File: src/rtl/stack_issue_if.sv
// Issue-stage <-> stack controller bundle.
// master: issue side (drives requests, push data, clr_fault; observes strobes/flags).
// slave : stack_issue_ctrl (consumes requests, drives strobes, wdata, stall, count, flags).
interface stack_issue_if #(
  parameter int unsigned CW = 11
);
  logic          req_push0;
  logic          req_pop0;
  logic          req_push1;
  logic          req_pop1;
  logic [31:0]   din0;
  logic [31:0]   din1;
  logic          clr_fault;
  logic          push0;
  logic          pop0;
  logic          push1;
  logic          pop1;
  logic [31:0]   wdata0;
  logic [31:0]   wdata1;
  logic          stall;
  logic [CW-1:0] count;
  logic          full;
  logic          empty;
  logic          fault;
  logic [1:0]    fault_code;

  modport master (
    output req_push0, req_pop0, req_push1, req_pop1, din0, din1, clr_fault,
    input  push0, pop0, push1, pop1, wdata0, wdata1, stall, count, full, empty,
           fault, fault_code
  );

  modport slave (
    input  req_push0, req_pop0, req_push1, req_pop1, din0, din1, clr_fault,
    output push0, pop0, push1, pop1, wdata0, wdata1, stall, count, full, empty,
           fault, fault_code
  );
endinterface

File: src/rtl/stack_issue_ctrl.sv
// Issue-stage controller for the dual-port hardware stack.
// Ports: clk, rst_n (async active-low), bus (stack_issue_if.slave):
//   req_push0/1, req_pop0/1, din0/1, clr_fault in;
//   push0/1, pop0/1, wdata0/1, stall (Mealy), count, full, empty,
//   fault, fault_code out.
// A legal pop0 paired with push1 is split: pop0 now (with stall), push1 next cycle.
module stack_issue_ctrl #(
  parameter int unsigned DEPTH = 1024,
  parameter int unsigned CW    = 11
) (
  input  logic          clk,
  input  logic          rst_n,
  stack_issue_if.slave  bus
);

  localparam logic [CW-1:0] DEPTH_C = CW'(DEPTH);
  localparam logic [1:0]    FC_UNF  = 2'b01;
  localparam logic [1:0]    FC_OVF  = 2'b10;
  localparam logic [1:0]    FC_ILL  = 2'b11;

  typedef enum logic [0:0] {IDLE = 1'b0, SPLIT = 1'b1} state_t;

  state_t        r_state;
  state_t        w_state_nxt;
  logic [CW-1:0] r_count;
  logic [CW-1:0] w_count_nxt;
  logic [CW-1:0] w_eff;
  logic          r_fault;
  logic [1:0]    r_fault_code;
  logic [31:0]   r_cap_data;

  logic          w_ill0, w_ill1;
  logic          w_p0, w_q0, w_p1, w_q1;
  logic          w_push0, w_pop0, w_push1, w_pop1;
  logic [31:0]   w_wdata0, w_wdata1;
  logic          w_stall, w_go_split;
  logic          w_err_ill, w_err_unf, w_err_ovf, w_err_any;
  logic [1:0]    w_err_code;

  // Per-slot request qualification: push+pop together cancels the slot.
  assign w_ill0 = bus.req_push0 & bus.req_pop0;
  assign w_ill1 = bus.req_push1 & bus.req_pop1;
  assign w_p0   = bus.req_push0 & ~w_ill0;
  assign w_q0   = bus.req_pop0  & ~w_ill0;
  assign w_p1   = bus.req_push1 & ~w_ill1;
  assign w_q1   = bus.req_pop1  & ~w_ill1;

  // State register.
  always_ff @(posedge clk or negedge rst_n) begin
    if (!rst_n) r_state <= IDLE;
    else        r_state <= w_state_nxt;
  end

  // Next-state logic.
  always_comb begin
    w_state_nxt = r_state;
    case (r_state)
      IDLE:    if (w_go_split) w_state_nxt = SPLIT;
      SPLIT:   w_state_nxt = IDLE;
      default: w_state_nxt = IDLE;
    endcase
  end

  // Output/decode logic: slot 0 resolved first, slot 1 against w_eff.
  always_comb begin
    w_push0    = 1'b0;
    w_pop0     = 1'b0;
    w_push1    = 1'b0;
    w_pop1     = 1'b0;
    w_wdata0   = bus.din0;
    w_wdata1   = bus.din1;
    w_stall    = 1'b0;
    w_go_split = 1'b0;
    w_err_ill  = 1'b0;
    w_err_unf  = 1'b0;
    w_err_ovf  = 1'b0;
    w_eff      = r_count;
    case (r_state)
      SPLIT: begin
        w_push1  = 1'b1;
        w_wdata1 = r_cap_data;
      end
      default: begin
        w_err_ill = w_ill0 | w_ill1;
        if (w_p0 && w_q1) begin
          // Bypass pair: net zero occupancy change, never faults.
          w_push0 = 1'b1;
          w_pop1  = 1'b1;
        end else begin
          if (w_q0) begin
            if (r_count == '0) w_err_unf = 1'b1;
            else begin
              w_pop0 = 1'b1;
              w_eff  = r_count - CW'(1);
            end
          end else if (w_p0) begin
            if (r_count == DEPTH_C) w_err_ovf = 1'b1;
            else begin
              w_push0 = 1'b1;
              w_eff   = r_count + CW'(1);
            end
          end
          if (w_q1) begin
            if (w_eff == '0) w_err_unf = 1'b1;
            else             w_pop1    = 1'b1;
          end else if (w_p1) begin
            if (w_pop0) begin
              w_go_split = 1'b1;
              w_stall    = 1'b1;
            end else if (w_eff == DEPTH_C) begin
              w_err_ovf = 1'b1;
            end else begin
              w_push1 = 1'b1;
            end
          end
        end
      end
    endcase
    if (!rst_n) begin
      w_push0    = 1'b0;
      w_pop0     = 1'b0;
      w_push1    = 1'b0;
      w_pop1     = 1'b0;
      w_wdata0   = '0;
      w_wdata1   = '0;
      w_stall    = 1'b0;
      w_go_split = 1'b0;
      w_err_ill  = 1'b0;
      w_err_unf  = 1'b0;
      w_err_ovf  = 1'b0;
    end
  end

  assign w_err_any  = w_err_ill | w_err_unf | w_err_ovf;
  assign w_err_code = w_err_ill ? FC_ILL : (w_err_unf ? FC_UNF : FC_OVF);
  assign w_count_nxt = r_count + CW'(w_push0) + CW'(w_push1)
                               - CW'(w_pop0)  - CW'(w_pop1);

  // Occupancy, sticky fault (first error wins, error beats clear), split capture.
  always_ff @(posedge clk or negedge rst_n) begin
    if (!rst_n) begin
      r_count      <= '0;
      r_fault      <= 1'b0;
      r_fault_code <= 2'b00;
      r_cap_data   <= '0;
    end else begin
      r_count <= w_count_nxt;
      if (w_err_any && (!r_fault || bus.clr_fault)) begin
        r_fault      <= 1'b1;
        r_fault_code <= w_err_code;
      end else if (bus.clr_fault) begin
        r_fault      <= 1'b0;
        r_fault_code <= 2'b00;
      end
      if (w_go_split) r_cap_data <= bus.din1;
    end
  end

  assign bus.push0      = w_push0;
  assign bus.pop0       = w_pop0;
  assign bus.push1      = w_push1;
  assign bus.pop1       = w_pop1;
  assign bus.wdata0     = w_wdata0;
  assign bus.wdata1     = w_wdata1;
  assign bus.stall      = w_stall;
  assign bus.count      = r_count;
  assign bus.full       = (r_count == DEPTH_C);
  assign bus.empty      = (r_count == '0);
  assign bus.fault      = r_fault;
  assign bus.fault_code = r_fault_code;

endmodule

File: src/flat_wrapper.sv
// flat-port wrapper written by rule: the top's interface ports become plain ports
module stack_issue_ctrl_flat 
#(
  parameter int unsigned DEPTH = 1024,
  parameter int unsigned CW    = 11
)
  (clk, rst_n, bus_req_push0, bus_req_pop0, bus_req_push1, bus_req_pop1, bus_din0, bus_din1, bus_clr_fault, bus_push0, bus_pop0, bus_push1, bus_pop1, bus_wdata0, bus_wdata1, bus_stall, bus_count, bus_full, bus_empty, bus_fault, bus_fault_code);
  stack_issue_if #(.CW(CW)) bus_i ();
  input  logic clk;
  input  logic rst_n;
  input wire logic [$bits(bus_i.req_push0)-1:0] bus_req_push0;
  input wire logic [$bits(bus_i.req_pop0)-1:0] bus_req_pop0;
  input wire logic [$bits(bus_i.req_push1)-1:0] bus_req_push1;
  input wire logic [$bits(bus_i.req_pop1)-1:0] bus_req_pop1;
  input wire logic [$bits(bus_i.din0)-1:0] bus_din0;
  input wire logic [$bits(bus_i.din1)-1:0] bus_din1;
  input wire logic [$bits(bus_i.clr_fault)-1:0] bus_clr_fault;
  output wire logic [$bits(bus_i.push0)-1:0] bus_push0;
  output wire logic [$bits(bus_i.pop0)-1:0] bus_pop0;
  output wire logic [$bits(bus_i.push1)-1:0] bus_push1;
  output wire logic [$bits(bus_i.pop1)-1:0] bus_pop1;
  output wire logic [$bits(bus_i.wdata0)-1:0] bus_wdata0;
  output wire logic [$bits(bus_i.wdata1)-1:0] bus_wdata1;
  output wire logic [$bits(bus_i.stall)-1:0] bus_stall;
  output wire logic [$bits(bus_i.count)-1:0] bus_count;
  output wire logic [$bits(bus_i.full)-1:0] bus_full;
  output wire logic [$bits(bus_i.empty)-1:0] bus_empty;
  output wire logic [$bits(bus_i.fault)-1:0] bus_fault;
  output wire logic [$bits(bus_i.fault_code)-1:0] bus_fault_code;
  assign bus_i.req_push0 = bus_req_push0;
  assign bus_i.req_pop0 = bus_req_pop0;
  assign bus_i.req_push1 = bus_req_push1;
  assign bus_i.req_pop1 = bus_req_pop1;
  assign bus_i.din0 = bus_din0;
  assign bus_i.din1 = bus_din1;
  assign bus_i.clr_fault = bus_clr_fault;
  assign bus_push0 = bus_i.push0;
  assign bus_pop0 = bus_i.pop0;
  assign bus_push1 = bus_i.push1;
  assign bus_pop1 = bus_i.pop1;
  assign bus_wdata0 = bus_i.wdata0;
  assign bus_wdata1 = bus_i.wdata1;
  assign bus_stall = bus_i.stall;
  assign bus_count = bus_i.count;
  assign bus_full = bus_i.full;
  assign bus_empty = bus_i.empty;
  assign bus_fault = bus_i.fault;
  assign bus_fault_code = bus_i.fault_code;
  stack_issue_ctrl #(.DEPTH(DEPTH), .CW(CW)) u_core (.clk(clk), .rst_n(rst_n), .bus(bus_i));
endmodule
File: config.mk
export PLATFORM = asap7
export DESIGN_NAME = stack_issue_ctrl_flat
export DESIGN_NICKNAME = d
export VERILOG_FILES = /design/src/rtl/stack_issue_if.sv /design/src/rtl/stack_issue_ctrl.sv /design/src/flat_wrapper.sv
export SDC_FILE = /design/constraint.sdc
export NUM_CORES = 1
export LEC_CHECK = 0
export ABC_AREA = 1
export BUFFER_PORTS_ARGS = -buffer_cell BUFx2_ASAP7_75t_R
export CORE_MARGIN = 1.2
export CORE_UTILIZATION = 53
export CORNER = WC
export CTS_CLUSTER_SIZE = 12
export DETAILED_ROUTE_END_ITERATION = 6
export HOLD_SLACK_MARGIN = 12.0
export MAX_ROUTING_LAYER = M5
export PLACE_DENSITY = 0.82
export SLEW_MARGIN = 20
export SYNTH_ARGS = -nofsm -noshare
export SYNTH_HDL_FRONTEND = slang
export SYNTH_SLANG_ARGS = --single-unit
export TNS_END_PERCENT = 100
File: constraint.sdc
# times in ps, capacitances in fF
create_clock -name clk -period 1200 [get_ports clk]
set_input_delay 180 -clock clk [delete_from_list [all_inputs] [get_ports clk]]
set_output_delay 180 -clock clk [all_outputs]
set_load 5 [all_outputs]
==> impl_metrics.py <==
metrics = {
    "cells_and_area": {
        "drive_gt1_share_pct": 45.24,
        "seq_area_um2": 17.82,
        "fillers": 627,
        "syn_to_final_growth_pct": 20.98,
        "num_antenna_cells": 0,
        "multi_input_area_um2": 32.95,
        "final_nets": 702,
    },
    "yosys": {
        "yosysSeqAreaShare_pct": 30.66,
        "synth-compound-area-share_pct": 19.87,
        "synth_area_um2": 58.10,
        "synth-simple-area-share_pct": 31.97,
        "async_flop_share_pct": 100.0,
        "yosysWarningCount": 1,
        "synth_xor_area_share_pct": 4.166,
        "synthFlopType": "DFFASRHQNx1",
        "syn_area_per_cell_um2": 0.1216,
        "synthAdderAreaFrac_pct": 0.7026,
        "synth-seq-cells": 47,
        "synth_comb_area_leader": "simple AND/OR/NAND/NOR gates",
        "syn_inst": 478,
        "synth_cell_types": 32,
    },
    "drt": {
        "vias": 4377,
        "drt_wl_total_um": 1284,
        "dr_wl_m4_um": 153,
        "postRouteAntennaNets": 0,
        "wire_per_inst_um": 1.819,
        "wl_m2_um": 475,
        "drt_iter0_drc": 96,
        "wl_m3_um": 592,
        "routed_via_density": 6.200,
        "drc": 0,
        "firstDrtPassIters": 4,
    },
    "cts": {
        "cts_resized": 0,
        "cts-root-buf": "BUFx2",
        "clockBufferDepth": 2,
        "holdBufCountCts": 0,
        "clkLatencyLatePin_ps": 87,
        "cts.sinks": 47,
        "cts_buffers": 5,
        "cts_setup_buffers": 0,
        "path_clk_slew_ps": 68,
        "htreeDepth": 2,
        "cts_tree": "done",
    },
    "hold_path": {
        "min_path_cells": 1,
        "hp-class": "flip-flop to flip-flop",
    },
    "pwr": {
        "p_sw_mw": 0.09965,
        "irDropWorstVdd_mv": 1.018,
        "p_seq_share_pct": 32.1,
        "p_sw_share_pct": 46.72,
        "p_per_area_mw_per_mm2": 3035,
        "leakagePower_nw": 702.4,
        "power.share.clock_pct": 8.9,
        "internal-power_mw": 0.1130,
        "combPwrFrac_pct": 59.0,
    },
    "sta": {
        "rsz0062_at_grt": "false",
        "period_share_pct": 84.05,
        "tns_ps": 0,
        "slew_headroom_pct": 30.48,
        "skew_ps": 10.12,
        "setup_viol": 0,
        "finalHoldViolations": 0,
        "final_max_slew_viol_count": 0,
        "max_freq_mhz": 991.4,
        "finalWorstPathRequiredPeriod_ps": 1009,
        "fin_ws_ps": 191.4,
        "worstMarginPinSlew_ps": 222.5,
    },
    "setup_path": {
        "cpMaxStageDelayCell": "DFFASRHQNx1",
        "cp_common_cell": "AO21x1",
        "r2r_cells": 20,
        "critPathKind": "flip-flop to flip-flop",
        "cp.required_ps": 1262,
        "path_buf_inv": 1,
        "slowest_delay_ps": 166,
        "crit_fanout": 7,
        "cp-end-kind": "flip-flop",
        "critPathArrivalTime_ps": 1071,
        "worstPathCellList": "NAND2x2 -> NOR2x2 -> NAND2x2 -> OAI21x1 -> AND2x4 -> NAND2x1 -> NAND3x1 -> NOR2x1 -> AND2x2 -> INVx1 -> AO21x1 -> AND2x2 -> AO21x1 -> FAx1 -> NOR2x1 -> FAx1 -> NOR3x1 -> AO21x1 -> AO32x1 -> XNOR2x2",
        "path_delay_family": "simple AND/OR/NAND/NOR gates",
        "cp.depth": 20,
        "cp-start-kind": "flip-flop",
    },
    "placement": {
        "port_buffers": 155,
        "pre_cts_ws_ps": 161.4,
        "place_congestion": 0.6193,
        "place_hpwl_um": 1043,
    },
    "global_routing": {
        "grt_pass1_wl_um": 2036,
        "track_usage_pct": 12.08,
        "overflow": 0,
        "grt_pass1_vias": 4162,
        "grt_max_degree": 71,
    },
    "floorplanning": {
        "io_pins": 156,
        "dieHeight_um": 12.87,
        "die_x_um": 12.87,
        "rows": 38,
        "initial_core_util_pct": 54.34,
        "die-area_um2": 165.6,
        "core_area_um2": 106.9,
    },
    "job": {
        "maxCapViolCount": 0,
    },
    "outcome": {
        "status": "completed",
    },
}
metal layers:
layer / track usage [%] / vias to the layer above / share of wire (%)
M7: - / - / 0
M6: - / 0 / 0
M5: 2.951 / 0 / 4.8
M4: 3.202 / 67 / 12
M3: 18.05 / 272 / 46
M2: 21.21 / 2303 / 37
M1: - / 1735 / -
Yosys cell counts, types with 2 or more instances:
| library cell | instances | area share, % |
|---|---|---|
| OAI21x1 | 20 | 4.0 |
| INVx1 | 49 | 3.7 |
| NAND2x2 | 6 | 1.5 |
| NAND2x1 | 56 | 8.4 |
| DFFASRHQNx1 | 47 | 31 |
| AND2x2 | 44 | 6.6 |
| BUFx4f | 2 | 0.40 |
| XOR2x2 | 11 | 3.0 |
| AND3x1 | 3 | 0.45 |
| NOR3x1 | 4 | 1.1 |
| OA211x2 | 35 | 7.0 |
| AO21x1 | 39 | 5.9 |
| XNOR2x2 | 3 | 0.83 |
| AO32x1 | 3 | 0.60 |
| NOR2x1 | 57 | 8.6 |
| AOI21x1 | 8 | 1.6 |
| BUFx6f | 4 | 1.0 |
| BUFx2 | 55 | 6.9 |
| OA21x2 | 3 | 0.53 |
| NAND3x1 | 7 | 1.9 |
| FAx1 | 2 | 0.70 |
| NOR2x2 | 7 | 1.8 |
| INVx2 | 4 | 0.40 |
per-stage QoR:
stage               cells  util (%)  total power, mW  hold WS [ps]  area, um2
floorplan             524         -           0.1802         78.71      60.11
global placement      696     64.56           0.1933         81.79      69.04
detailed placement    696     64.56           0.1951         84.24      69.04
CTS                   704     65.24           0.2140         81.79      69.77
global route          706     65.73           0.2225         83.58      70.29
finish                706     65.73           0.2133         81.05      70.29
worst paths after layout:
path / startpoint / end / slack [ps]
worst min register to register: u_core.bus.fault_code[0]$_DFFE_PN0P_ / u_core.bus.fault_code[0]$_DFFE_PN0P_ / 81
worst max register to register: u_core.bus.count[2]$_DFF_PN0_ / u_core.bus.count[9]$_DFF_PN0_ / 191
worst min-delay path: u_core.bus.fault_code[0]$_DFFE_PN0P_ / u_core.bus.fault_code[0]$_DFFE_PN0P_ / 81
min in group asynchronous: rst_n / u_core.r_cap_data[19]$_DFFE_PN0P_ / 98
worst max-delay path: u_core.bus.count[2]$_DFF_PN0_ / u_core.bus.count[9]$_DFF_PN0_ / 191
max in group asynchronous: rst_n / u_core.bus.fault_code[0]$_DFFE_PN0P_ / 918
power by group through the flow:
stage / sequential (mW) / combinational, mW / clock (mW)
global placement: 0.0691 / 0.124 / 0
detailed placement: 0.0697 / 0.125 / 0
CTS: 0.0686 / 0.126 / 0.0193
finish: 0.0685 / 0.126 / 0.0189
global route: 0.0697 / 0.132 / 0.0206
floorplan: 0.0602 / 0.120 / 0
placed cells by master, fill, tap and decap left out, types with 20 or more instances in the layout:
cell / instances
AO21x1: 39
TIEHIx1: 47
DFFASRHQNx1: 47
NOR2x1: 57
AND2x2: 44
OAI21x1: 20
NAND2x1: 56
OA211x2: 35
INVx1: 48
BUFx2: 160
registers in the layout, summed over array words and instances, names as in the netlist:
register	count
u_core.r_cap_data	32
u_core.bus.count	11
u_core.bus.fault_code	2
u_core.bus.fault	1
u_core.r_state	1
final cells by class:
type	instances	share of cell area, %
clock buffer	6	0.7675
clock inverter	2	0.2697
inverter	53	3.423
multi-input combinational	315	46.88
sequential	47	25.35
tap	76	3.153
tie	47	2.925
timing repair buffer	160	17.24
worst reg2reg max path: cells and delay by family (launching register included):
kind,cells,stage delay [ps]
AND/OR/NAND/NOR,11,423
AO/OA/AOI/OAI,5,202
flip-flops,1,166
adder cells (fa/ha/maj),2,138
XOR/XNOR,1,45
buffers and inverters,1,11
logic make-up after synthesis:
kind of cell / after synthesis
adders and majority gates: 2
and+or+nand+nor: 189
buffers and inverters: 115
DFF: 47
xor gates and xnor gates: 15
other: 1
AOI/OAI and AO/OA: 109
Note: power is estimated with default switching activity, not from simulation.
